===== config.mk =====
export PLATFORM = ihp-sg13g2
export DESIGN_NAME = shift_unit_iter_flat
export DESIGN_NICKNAME = d
export VERILOG_FILES = /design/src/rtl/shift_unit_iter_if.sv /design/src/rtl/shift_unit_iter.sv /design/src/flat_wrapper.sv
export SDC_FILE = /design/constraint.sdc
export NUM_CORES = 1
export LEC_CHECK = 0
export ABC_CLOCK_PERIOD_IN_PS = 1600
export BUFFER_PORTS_ARGS = -buffer_cell sg13g2_buf_2
export CORE_ASPECT_RATIO = 2
export CORE_MARGIN = 25
export CORE_UTILIZATION = 45
export DETAILED_ROUTE_END_ITERATION = 12
export PLACE_DENSITY = 0.7
export SYNTH_ARGS = -nofsm -noshare
export SYNTH_HDL_FRONTEND = slang
export SYNTH_SLANG_ARGS = --single-unit

===== constraint.sdc =====
create_clock -name clk -period 1.6 [get_ports clk]
set_input_delay 0.32 -clock clk [delete_from_list [all_inputs] [get_ports clk]]
set_output_delay 0.32 -clock clk [all_outputs]
set_load 0.02 [all_outputs]

===== src/rtl/shift_unit_iter_if.sv =====
// Request/response bus of the iterative shift unit.
// The optional carry_out signal exists only when SHIFT_CARRY_EN is defined.
interface shift_unit_iter_if #(
  parameter int WIDTH = 32
);
  localparam int AMT_W = $clog2(WIDTH);

  logic             in_valid;
  logic             in_ready;
  logic [WIDTH-1:0] a;
  logic [AMT_W-1:0] amnt;
  logic [1:0]       op;
  logic             out_valid;
  logic             out_ready;
  logic [WIDTH-1:0] result;
`ifdef SHIFT_CARRY_EN
  logic             carry_out;
`endif

  // Requester / consumer side
  modport master (
    output in_valid, a, amnt, op, out_ready,
    input  in_ready, out_valid, result
`ifdef SHIFT_CARRY_EN
    , input carry_out
`endif
  );

  // Shift unit side
  modport slave (
    input  in_valid, a, amnt, op, out_ready,
    output in_ready, out_valid, result
`ifdef SHIFT_CARRY_EN
    , output carry_out
`endif
  );
endinterface


===== src/rtl/shift_unit_iter.sv =====
// Multi-cycle shift unit: SRL / SRA / SLL / ROR on WIDTH-bit operands,
// advancing up to STEP bit positions per clock, valid/ready on both sides.
// Optional feature macro: SHIFT_CARRY_EN adds a registered carry_out holding
// the last bit shifted out.
module shift_unit_iter #(
  parameter int WIDTH = 32,
  parameter int STEP  = 4
) (
  input  logic              clk,
  input  logic              reset,
  shift_unit_iter_if.slave  bus
);
  localparam int AMT_W = $clog2(WIDTH);
  // STEP only matters when the remaining count exceeds it, so it always fits AMT_W here
  localparam logic [AMT_W-1:0] STEP_A = AMT_W'(STEP);

  localparam logic [1:0] OP_SRL = 2'b00;
  localparam logic [1:0] OP_SRA = 2'b01;
  localparam logic [1:0] OP_SLL = 2'b10;
  localparam logic [1:0] OP_ROR = 2'b11;

  typedef enum logic [1:0] {IDLE, SHIFT, DONE} state_t;

  state_t           state, state_nxt;
  logic [WIDTH-1:0] work;
  logic [AMT_W-1:0] remaining;
  logic [1:0]       op_q;
  logic [AMT_W-1:0] k;
  logic             accept;
  logic             in_ready_c;
  logic             out_valid_c;

  // One step of the selected shift by k positions (1 <= k <= WIDTH-1)
  function automatic logic [WIDTH-1:0] shift_step(input logic [WIDTH-1:0] v,
                                                  input logic [AMT_W-1:0] amt,
                                                  input logic [1:0]       opc);
    logic signed [WIDTH-1:0] sv;
    sv = v;
    case (opc)
      OP_SRL:  return v >> amt;
      OP_SRA:  return sv >>> amt;
      OP_SLL:  return v << amt;
      default: return (v >> amt) | (v << (AMT_W'(WIDTH) - amt));
    endcase
  endfunction

  // Bit that leaves the word in a step of amt positions
  function automatic logic step_carry(input logic [WIDTH-1:0] v,
                                      input logic [AMT_W-1:0] amt,
                                      input logic [1:0]       opc);
    if (opc == OP_SLL) return v[AMT_W'(WIDTH) - amt];
    else               return v[amt - AMT_W'(1)];
  endfunction

  assign k      = (int'(remaining) > STEP) ? STEP_A : remaining;
  assign accept = bus.in_valid & in_ready_c;

  // State register
  always_ff @(posedge clk) begin
    if (reset) state <= IDLE;
    else       state <= state_nxt;
  end

  // Next-state logic
  always_comb begin
    state_nxt = state;
    case (state)
      IDLE:    if (accept) state_nxt = (bus.amnt == '0) ? DONE : SHIFT;
      SHIFT:   if (remaining == k) state_nxt = DONE;
      DONE:    if (bus.out_ready) state_nxt = IDLE;
      default: state_nxt = IDLE;
    endcase
  end

  // Handshake outputs decoded from state
  always_comb begin
    in_ready_c  = 1'b0;
    out_valid_c = 1'b0;
    case (state)
      IDLE:    in_ready_c  = ~reset;
      DONE:    out_valid_c = 1'b1;
      default: ;
    endcase
  end

  assign bus.in_ready  = in_ready_c;
  assign bus.out_valid = out_valid_c;
  assign bus.result    = work;

  // Capture on accept, then walk the working register down to zero remaining
  always_ff @(posedge clk) begin
    if (reset) begin
      work      <= '0;
      remaining <= '0;
      op_q      <= OP_SRL;
    end else begin
      case (state)
        IDLE: if (accept) begin
          work      <= bus.a;
          remaining <= bus.amnt;
          op_q      <= bus.op;
        end
        SHIFT: begin
          work      <= shift_step(work, k, op_q);
          remaining <= remaining - k;
        end
        default: ;
      endcase
    end
  end

`ifdef SHIFT_CARRY_EN
  logic carry_q;

  // Track the most recent bit shifted out; cleared on capture so amnt=0 gives 0
  always_ff @(posedge clk) begin
    if (reset) carry_q <= 1'b0;
    else if (state == IDLE && accept) carry_q <= 1'b0;
    else if (state == SHIFT) carry_q <= step_carry(work, k, op_q);
  end

  assign bus.carry_out = carry_q;
`endif

endmodule


===== src/flat_wrapper.sv =====
// flat-port wrapper written by rule: the top's interface ports become plain ports
module shift_unit_iter_flat 
#(
  parameter int WIDTH = 32,
  parameter int STEP  = 4
)
  (clk, reset, bus_in_valid, bus_a, bus_amnt, bus_op, bus_out_ready, bus_in_ready, bus_out_valid, bus_result);
  shift_unit_iter_if #(.WIDTH(WIDTH)) bus_i ();
  input  logic clk;
  input  logic reset;
  input wire logic [$bits(bus_i.in_valid)-1:0] bus_in_valid;
  input wire logic [$bits(bus_i.a)-1:0] bus_a;
  input wire logic [$bits(bus_i.amnt)-1:0] bus_amnt;
  input wire logic [$bits(bus_i.op)-1:0] bus_op;
  input wire logic [$bits(bus_i.out_ready)-1:0] bus_out_ready;
  output wire logic [$bits(bus_i.in_ready)-1:0] bus_in_ready;
  output wire logic [$bits(bus_i.out_valid)-1:0] bus_out_valid;
  output wire logic [$bits(bus_i.result)-1:0] bus_result;
  assign bus_i.in_valid = bus_in_valid;
  assign bus_i.a = bus_a;
  assign bus_i.amnt = bus_amnt;
  assign bus_i.op = bus_op;
  assign bus_i.out_ready = bus_out_ready;
  assign bus_in_ready = bus_i.in_ready;
  assign bus_out_valid = bus_i.out_valid;
  assign bus_result = bus_i.result;
  shift_unit_iter #(.WIDTH(WIDTH), .STEP(STEP)) u_core (.clk(clk), .reset(reset), .bus(bus_i));
endmodule

* After elaboration in Yosys (flattened, before gate mapping)
Cells that the tools add are included.
** Cells by class
- Bitwise operators :: 3
- Mux-type cells :: 13
- $lt $le $gt $ge :: 1
- Eq/ne operators :: 8
- Add/sub/neg operators :: 2
- Shifts and indexed selects :: 4
- Reductions and logical operators :: 7
** Operators by type and width (count)
- $pmux W32 S3 :: 1
- $pmux W32 S2 :: 1
- $shl A32 B5 Y32 :: 2
- $mux W32 :: 1
- $or A32 B32 Y32 :: 1
- $shr A32 B5 Y32 :: 1
- $sshr A32 B5 Y32 :: 1
- $mux W5 :: 2
- $pmux W5 S2 :: 1
- $mux W2 :: 4
- $pmux W2 S3 :: 1
- $eq A5 B5 Y1 :: 1
- $gt A5 B3 Y1 const B :: 1
- $logic_not A5 Y1 :: 1
- $sub A1 B5 Y5 const A :: 1
- $sub A5 B5 Y5 :: 1
- $eq A2 B1 Y1 const B :: 2
- $eq A2 B2 Y1 const B :: 2
- $logic_not A2 Y1 :: 2
- $ne A2 B1 Y1 const B :: 2
- $reduce_and A2 Y1 :: 2
- $reduce_and A3 Y1 :: 1
- $mux W1 :: 2
- $ne A2 B2 Y1 const B :: 1
- other kinds (3) :: 3
** Word-level totals
- Output and inout bits :: 34
- Register bits after elaboration :: 41
- Logic and storage cells :: 42
- Input bits :: 43

* Longest topological paths before layout
Gate-level depths: netlist of run 1.
- Depth after elaboration :: 7
- Mapped depth :: 10
- Gate-level depth less buffers :: 6

* Worst setup path before layout of run 1
OpenSTA, ideal clock, no wires.
- Kind :: reg2reg
- Start :: register u_core.remaining[3]
- End :: register u_core.work[14] (netlist: u_core.bus.result[14])
- Data required time :: 1.481 ns
- Arrival :: 1.161 ns
- Path slack :: 0.320 ns
- Clock period less this slack :: 1.280 ns
- Path buffers :: 3
- Setup time :: 0.119 ns
- Stages on the path, launching flop included :: 10
- Cells stage by stage :: dfrbpq_1 -> buf_8 -> or3_1 -> buf_4 -> nor2_2 -> buf_8 -> mux2_1 -> a221oi_1 -> o21ai_1 -> a21o_1
** Between the ends
- Cells in the longest elaborated chain, start to end :: 7
- Elaborated cells on any way between the ends :: 10
- Classes of those cells :: add/sub: 1; order compare: 1; shift: 4; mux: 3; bitwise: 1
** Ends and longest elaborated chain
- from (decl) :: RTL line shift_unit_iter.sv:26 : logic [AMT_W-1:0] remaining;
- from (signal assigned) :: RTL line shift_unit_iter.sv:100 : remaining <= bus.amnt;
- from (signal assigned) :: RTL line shift_unit_iter.sv:105 : remaining <= remaining - k;
- $gt A5 B3 Y1 :: RTL line shift_unit_iter.sv:55 : assign k = (int'(remaining) > STEP) ? STEP_A : remaining;
- $mux W5 * :: RTL line shift_unit_iter.sv:55
- $sub A1 B5 Y5 :: RTL line shift_unit_iter.sv:43 : default: return (v >> amt) | (v << (AMT_W'(WIDTH) - amt));
- $shl A32 B5 Y32 :: RTL line shift_unit_iter.sv:43
- $or A32 B32 Y32 :: RTL line shift_unit_iter.sv:43
- $pmux W32 S3 * :: RTL line shift_unit_iter.sv:39 : case (opc)
- $pmux W32 S2 * :: RTL line shift_unit_iter.sv:97 : case (state)
- to (signal assigned) :: RTL line shift_unit_iter.sv:99 : work <= bus.a;
- to (signal assigned) :: RTL line shift_unit_iter.sv:104 : work <= shift_step(work, k, op_q);
- to (decl) :: RTL line shift_unit_iter.sv:25 : logic [WIDTH-1:0] work;
Every way passes the cells marked *; elsewhere a longest branch is shown, timed or not.
A chain may end at the register's enable or synchronous reset.

* Final worst setup path of run 1
- Start :: register u_core.remaining[3]
- End :: register u_core.work[12] (netlist: u_core.bus.result[12])
The elaborated chain is that of the path after synthesis.

==> results of run 1 <==
## stage by stage
step / power (uW) / setup WS [ns]
6_report: 3775 / 0.05974
3_3_place_gp: 2993 / 0.1322
2_1_floorplan: 2554 / 0.3197
3_5_place_dp: 3021 / 0.08916
4_1_cts: 3769 / 0.07925
5_1_grt: 3957 / 0.008819
## cells by family after synthesis
| family | Yosys count |
|---|---|
| buffers and inverters | 112 |
| AOI/OAI and AO/OA | 207 |
| muxes | 40 |
| other | 1 |
| and+or+nand+nor | 269 |
| DFF | 41 |
## routing by layer
metal / vias to the layer above / GRT usage
Metal4: 13 / 0.02041
Metal5: - / 0
Metal3: 535 / 0.1291
Metal2: 2732 / 0.2656
Metal1: 2757 / -
## what timing repair did
item	4_1_cts	5_1_grt
setup endpoints to repair	0	2
setup buffers	0	0
hold buffers	0	0
resized for setup	0	1
## power groups by stage
| stage | Combinational (uW) | Sequential (uW) | Clock (uW) |
|---|---|---|---|
| 6_report | 1400 | 1640 | 737 |
| 5_1_grt | 1510 | 1650 | 793 |
| 4_1_cts | 1380 | 1630 | 753 |
| 3_5_place_dp | 1370 | 1650 | 0 |
| 3_3_place_gp | 1350 | 1640 | 0 |
| 2_1_floorplan | 928 | 1630 | 0 |
## layout make-up
type	count	area [sq um]	area share
Clock buffer	9	212.3	0.02108
Clock inverter	7	38.10	0.003783
Inverter	21	116.1	0.01153
Multi-Input combinational cell	516	5592	0.5552
Sequential cell	41	2009	0.1994
Tie cell	41	297.6	0.02954
Timing Repair Buffer	209	1807	0.1794
## flip-flops by register name, indices dropped and copies added, names as in the netlist
register and flops:
u_core.remaining 5, u_core.op_q 2, u_core.bus.result 32, u_core.state 2
## cell usage in the layout (no fill, tap or decap), types with 14 or more instances in the layout
master      n
nor4_1     17
nand2b_1   14
buf_8      15
a21oi_1    73
a21o_1     17
tiehi      41
nand3_1    25
buf_1     103
nor2_1     47
buf_2      98
and2_1     15
nand2_1    82
a221oi_1   26
a22oi_1    19
o21ai_1    71
mux4_1     16
dfrbpq_1   41
inv_1      27
mux2_1     24
nor3_1     28
## worst max path at each step
stage / from / to / slack [ns] / depth (start not counted)
floorplan: u_core.remaining[3] / u_core.bus.result[14] / 0.32 / 9
detailed placement: u_core.remaining[3] / u_core.bus.result[30] / 0.09 / 8
finish: u_core.remaining[3] / u_core.bus.result[12] / 0.06 / 7
CTS: u_core.remaining[3] / u_core.bus.result[30] / 0.08 / 8
global route: u_core.remaining[3] / u_core.bus.result[12] / 0.009 / 7
global placement: u_core.remaining[3] / u_core.bus.result[30] / 0.13 / 8
## worst min-delay path: stages
cell and delay [ns]:
buf_2 0.06, nand2_1 0.03, a21oi_1 0.05
==> impl_metrics.ini, run 1 <==
[outcome]
outcome = finished clean

[clock_network]
cts_buffers = 9
ctsHtreeMaxLevel = 3
cts_tree = done
clk_path_buf_depth = 2
clockRootBuffer = buf_8
clk_latency_ns = 0.18
cts_sinks = 41
path_clk_slew_ns = 0.03

[worst_setup_path]
rrSetupSlack_ns = 0.06
endpoint_kind = flip-flop
r2r_start = u_core.remaining[3]
path_cells = nor3_2 > buf_1 > nor2_1 > a22oi_1 > nor2_1 > nor4_1 > nor4_1
crit_family = simple AND/OR/NAND/NOR gates
path_max_fanout = 8
crit_required_ns = 1.64
crit_buf_inv = 1
cp_slowest_stage_delay_ns = 0.25
r2r-end = u_core.bus.result[12]
worst-setup-path-type = flip-flop to flip-flop
worst_path_max_delay_cell = nor4_1
r2r_cells = 7
start_kind = flip-flop
cp_data_arrival_time_ns = 1.58

[synth]
synth-xor-area-share = 0
synth_area_leaders = dfrbpq_1 23%, a21oi_1 7.7%, o21ai_1 7.5%, mux4_1 7.1%, nand2_1 6.9%
ys.flop_type = dfrbpq_1
synth.distinct_cells = 35
yosysMostFrequentCell = nand2_1
synth_comb_area_leader = simple AND/OR/NAND/NOR gates
synthMuxAreaShare = 0.1217
ys_warn_count = 1
syn_area_sq_um = 8586
syn_avg_cell_area_sq_um = 12.81
synth_compound_area_frac = 0.2470
synth_seq_cells = 41
synthSimpleGateAreaFrac = 0.2826
synthCells = 670
seq_area_frac_synth = 0.2340
yosys-top-cells-count = 82 x nand2_1, 73 x a21oi_1, 71 x o21ai_1
synthDominantCellAreaShare = 0.2340
synth_top_area_cell = dfrbpq_1

[routing]
top_layer_used = Metal5
routed_wirelength_um = 26670
postRouteAntennaNets = 0
drt-metal2-wl_um = 12140
first_pass_iters = 5
metal4WireLength_um = 4197
wl_metal3_um = 10230
dr_total_vias = 6037
remaining_drc_errors = 0
wl_per_cell_um = 31.60
drtIter0Drc = 700
vias_per_cell = 7.153

[pwr]
p_switching_uw = 1265
p_seq_frac = 0.433
vdd_drop_max_v = 0.005444
p_leak_uw = 0.5725
switching_share = 0.3351
pwr_density_cell_nw_per_um2 = 374.8
p_int_uw = 2510
pwr-share-clk = 0.195
comb_power_share = 0.372

[grt]
antenna_found_initial = 0
grt_pass1_wl_um = 40180
gr-total-overflow = 0
grt_max_degree = 9
grt_pass1_vias = 5575
grtUsageTotal = 0.09954

[finish]
nets = 882
drive_gt1_frac = 0.1611
area_growth_pct = 17.31
insertedDiodeCount = 0
final_util = 0.5388
layout.cells.non_filler = 844
nFillCells = 1150
final_area_sq_um = 10070

[timing]
worstMarginPinSlew_ns = 0.3850
slew_viol_final = 0
fin_crit_ns = 1.540
whs_ns = 0.3142
finClkSkew_ns = 0.004520
min_period_over_period = 0.9627
slew_headroom = 0.8465
fin_setup_tns_ns = 0
setup_viol = 0
timing.fmax_mhz = 649.2
drv_fanout = 0
hold_viol = 0
grt_setup_unrepaired = false

[min_path]
min_from = bus_op[0]
hp-class = input port to flip-flop
worstHoldPathCells = 3
hold_end = u_core.op_q[0]

[placed_design]
globalplace.congestion = 0.6156
dpl_cell_area_sq_um = 9820
hpwl_um = 22100
dp.cells = 828
port_buffers = 76

[floorplanning]
dieArea_sq_um = 36230
die_x_um = 147.7
rows = 51
io_pins = 77
die_h_um = 245.3
taps = 0
initial_core_util = 0.4593
core_sq_um = 18690

[run]
maxCapViolCount = 0
No activity file was read; power rests on OpenSTA's default activity.
==> inputs of run 2 (changes only) <==
--- a/config.mk
+++ b/config.mk
@@ -11,7 +11,7 @@
 export CORE_MARGIN = 25
 export CORE_UTILIZATION = 45
 export DETAILED_ROUTE_END_ITERATION = 12
-export PLACE_DENSITY = 0.7
+export PLACE_DENSITY = 0.74
 export SYNTH_ARGS = -nofsm -noshare
 export SYNTH_HDL_FRONTEND = slang
 export SYNTH_SLANG_ARGS = --single-unit
==> impl_metrics.ini, run 2 (synthesis gave the netlist of run 1 again) <==
[outcome]
outcome = finished clean

[pwr]
pwr_density_cell_nw_per_um2 = 375.5
p_leak_uw = 0.5678
vdd_drop_max_v = 0.004011

[worst_setup_path]
cp_data_arrival_time_ns = 1.51
crit_required_ns = 1.64
path_max_fanout = 8
start_kind = flip-flop
r2r_start = u_core.remaining[3]
r2r_cells = 8
worst-setup-path-type = flip-flop to flip-flop
r2r-end = u_core.bus.result[30]
rrSetupSlack_ns = 0.13
endpoint_kind = flip-flop

[finish]
area_growth_pct = 16.55
final_cell_mix = 101 x buf_2, 100 x buf_1, 81 x nand2_1, 73 x a21oi_1, 71 x o21ai_1
multi_input_comb_area_sq_um = 5596
layout.cells.non_filler = 842
nFillCells = 1190
insertedDiodeCount = 0
final_common_cell = buf_2
nets = 880
drive_gt1_frac = 0.1639
seqCellArea_sq_um = 2009
largest_reg_flops = 32

[timing]
min_period_over_period = 0.9193
fin_crit_ns = 1.471
grt_setup_unrepaired = false
timing.fmax_mhz = 679.8
fin_setup_tns_ns = 0
slew_headroom = 0.8339
setup_viol = 0
hold_viol = 0
layout_setup_ws_ns = 0.1291
drv_fanout = 0
slew_viol_final = 0
worstMarginPinSlew_ns = 0.4164
finClkSkew_ns = 0.004990

[clock_network]
clockRootBuffer = buf_8
clk_latency_ns = 0.18
cts_sinks = 41
cts_buffers = 9
path_clk_slew_ns = 0.03
ctsHtreeMaxLevel = 3
cts_tree = done
postCtsSetupBuffers = 0
clk_path_buf_depth = 2

[floorplanning]
initial_core_util = 0.4593
rows = 51
core_sq_um = 18690
taps = 0
die_x_um = 147.7
io_pins = 77
die_h_um = 245.3
dieArea_sq_um = 36230

[placed_design]
globalplace.congestion = 0.6271
pre_cts_ws_ns = 0.1288
dp.cells = 826
hpwl_um = 22200
port_buffers = 76

[grt]
grt_pass1_wl_um = 40400
grt_pass1_vias = 5705
grtUsageTotal = 0.1001
antenna_found_initial = 0
gr-total-overflow = 0
grt_max_degree = 9

[routing]
vias_per_cell = 7.321
postRouteAntennaNets = 0
routed_wirelength_um = 26900
metal4WireLength_um = 4344
first_pass_iters = 5
wl_metal3_um = 10300
drtIter0Drc = 621
drt-metal2-wl_um = 12190
remaining_drc_errors = 0
dr_total_vias = 6164
wl_per_cell_um = 31.95

[min_path]
hp-class = input port to flip-flop
min_from = bus_op[1]
worstHoldPathCells = 3
hold_end = u_core.op_q[1]

[run]
maxCapViolCount = 0
[run 2: cell count changes in the layout (fill, tap and decap cells not counted), sizes merged]
cell  delta
buf      -2
[run 2: where the power goes]
part           switching (uW)  internal, uW  total, uW
logic                     840           532       1370
clock network             311           427        738
registers                 117          1530       1650
[run 2: worst max-delay path, stage by stage, from the launching register on]
cell and delay, ns:
dfrbpq_1 0.22, or3_1 0.22, nor2_2 0.14, buf_2 0.17, buf_2 0.15, nor2_1 0.06
nor3_1 0.15, nor4_1 0.08, nor4_2 0.13
[run 2: repair_timing]
item / in CTS / in global routing
gates resized for setup: 0 / 3
endpoints found under the setup margin: 0 / 3
hold buffers: 0 / 0
[run 2: cell type report]
type | instances | share of cell area
inverter | 21 | 0.01160
clock inverter | 7 | 0.003808
multi-input combinational | 516 | 0.5592
timing repair buffer | 207 | 0.1737
tie | 41 | 0.02974
sequential | 41 | 0.2007
clock buffer | 9 | 0.02121
[run 2: per-stage QoR]
step	hold slack, ns	utilization	instance area [sq um]	total power [uW]
after floorplan	0.3525	-	8876	2554
after global placement	0.3341	0.5214	9745	2965
after detailed placement	0.3372	0.5214	9745	2994
after CTS	0.2893	0.5348	9996	3739
after global routing	0.3023	0.5353	10010	3937
final	0.3106	0.5353	10010	3757
[run 2: metal layers]
metal,vias to the layer above,GRT usage,part of all wire
Metal1,2760,-,-
Metal2,2770,0.2681,0.45
Metal3,626,0.1293,0.38
Metal4,8,0.02041,0.16
Metal5,-,0,0.0021
[run 2: worst max path at each step]
stage | from | end | slack (ns) | depth (start not counted)
after global routing | u_core.remaining[3] | u_core.bus.result[1] | 0.02 | 8
after global placement | u_core.remaining[3] | u_core.bus.result[12] | 0.20 | 8
final | u_core.remaining[3] | u_core.bus.result[30] | 0.13 | 8
after floorplan | u_core.remaining[3] | u_core.bus.result[14] | 0.32 | 9
after detailed placement | u_core.op_q[1] | u_core.bus.result[25] | 0.13 | 8
after CTS | u_core.op_q[1] | u_core.bus.result[25] | 0.12 | 8
==> inputs of run 3 (changes only) <==
--- a/config.mk
+++ b/config.mk
@@ -11,7 +11,8 @@
 export CORE_MARGIN = 25
 export CORE_UTILIZATION = 45
 export DETAILED_ROUTE_END_ITERATION = 12
-export PLACE_DENSITY = 0.74
+export PLACE_DENSITY_LB_ADDON = 0.12
+export REMOVE_ABC_BUFFERS = 1
 export SYNTH_ARGS = -nofsm -noshare
 export SYNTH_HDL_FRONTEND = slang
 export SYNTH_SLANG_ARGS = --single-unit
==> impl_metrics.ini, run 3 (synthesis gave the netlist of run 1 again) <==
[routing]
metal4WireLength_um = 3772
wl_per_cell_um = 33.42
routed_wirelength_um = 28180
vias_per_cell = 7.225
drtIter0Drc = 700
drt-metal2-wl_um = 13830
wl_metal3_um = 10520
first_pass_iters = 5
remaining_drc_errors = 0
dr_total_vias = 6091
postRouteAntennaNets = 0

[pwr]
vdd_drop_max_v = 0.005622
p_leak_uw = 0.5787
power.total_uw = 3770
pwr_density_cell_nw_per_um2 = 378.8

[worst_setup_path]
start_kind = flip-flop
cp_data_arrival_time_ns = 1.56
crit_required_ns = 1.65
path_max_fanout = 8
worst-setup-path-type = flip-flop to flip-flop
endpoint_kind = flip-flop

[timing]
slew_viol_final = 0
drv_fanout = 0
finClkSkew_ns = 0.004476
fin_crit_ns = 1.514
hold_viol = 0
worstMarginPinSlew_ns = 0.3171
grt_setup_unrepaired = false
setup_viol = 0
layout_setup_ws_ns = 0.08552
min_period_over_period = 0.9465
slew_headroom = 0.8735
timing.fmax_mhz = 660.3

[placed_design]
pre_cts_ws_ns = 0.1246
globalplace.congestion = 0.5313
port_buffers = 76
dp.cells = 827
hpwl_um = 23010

[clock_network]
postCtsSetupBuffers = 0
cts_tree = done
path_clk_slew_ns = 0.03
clk_latency_ns = 0.18
cts_sinks = 41
ctsHtreeMaxLevel = 3
clk_path_buf_depth = 2
clockRootBuffer = buf_8
cts_buffers = 9

[finish]
area_growth_pct = 15.93
largest_reg_flops = 32
final_cell_mix = 109 x buf_1, 99 x buf_2, 82 x nand2_1, 73 x a21oi_1, 71 x o21ai_1
drive_gt1_frac = 0.1530
final_common_cell = buf_1
insertedDiodeCount = 0
nets = 881
layout.cells.non_filler = 843

[floorplanning]
core_sq_um = 18690
die_h_um = 245.3
io_pins = 77
rows = 51
die_x_um = 147.7
taps = 0
initial_core_util = 0.4593
dieArea_sq_um = 36230

[grt]
grtUsageTotal = 0.1046
antenna_found_initial = 0
grt_max_degree = 9
grt_pass1_wl_um = 41810
grt_pass1_vias = 5595
gr-total-overflow = 0

[run]
maxCapViolCount = 0

[outcome]
outcome = finished clean

[min_path]
hp-class = input port to flip-flop
==> run 3: changes by cell type in the layout (fill, tap and decap cells not counted) <==
cell     change
buf_2        -2
buf_1        +9
buf_8        -1
buf_4        -5
nand2_2      -1
nand2_1      +1
==> run 3: where the power goes <==
| part | switching [uW] | internal (uW) | total, uW |
|---|---|---|---|
| sequential | 125 | 1530 | 1650 |
| combinational | 841 | 527 | 1370 |
| clock | 320 | 427 | 747 |
| total | 1290 | 2480 | 3770 |
==> run 3: worst max-delay path, cell delays in order (launching register included) <==
cell and delay, ns:
dfrbpq_1 0.23, buf_2 0.14, nand2_2 0.13, buf_2 0.17, buf_1 0.15, nand2_1 0.10, o21ai_1 0.08, a221oi_1 0.25
a221oi_1 0.14
==> run 3: path summary, 6_finish.rpt <==
kind | cells after the start | slack (ns) | endpoint | from
max | 8 | 0.09 | u_core.bus.result[2] | u_core.remaining[0]
min | 3 | 0.31 | u_core.op_q[1] | bus_op[1]
max reg2reg | 8 | 0.09 | u_core.bus.result[2] | u_core.remaining[0]
min reg2reg | 2 | 0.37 | u_core.remaining[4] | u_core.remaining[4]
==> run 3: layout make-up <==
class,instances,area [sq um]
clock buffers,9,212.3
clock inverters,7,38.10
fillers,1144,8738
inverters,21,116.1
multi-input cells,516,5592
flip-flops and latches,41,2009
tie cells,41,297.6
repair buffers,208,1689
==> run 3: metal layers <==
metal,up-vias,global-route usage,share of wire
Metal2,2838,0.2867,0.49
Metal5,-,0,0.0017
Metal4,12,0.01556,0.13
Metal1,2751,-,-
Metal3,490,0.1345,0.37
==> run 3: stage by stage <==
stage | hold slack [ns] | util | area, sq um | TNS, ns
2_1_floorplan | 0.3233 | - | 8014 | -14.69
3_3_place_gp | 0.3504 | 0.5188 | 9698 | 0
3_5_place_dp | 0.3554 | 0.5188 | 9698 | 0
4_1_cts | 0.2933 | 0.5322 | 9948 | 0
5_1_grt | 0.3058 | 0.5325 | 9954 | 0
6_report | 0.3127 | 0.5325 | 9954 | 0
==> run 3: what timing repair did <==
| action | in CTS | in global routing |
|---|---|---|
| setup endpoints to repair | 0 | 2 |
| hold buffers | 0 | 0 |
| gates resized for setup | 0 | 3 |
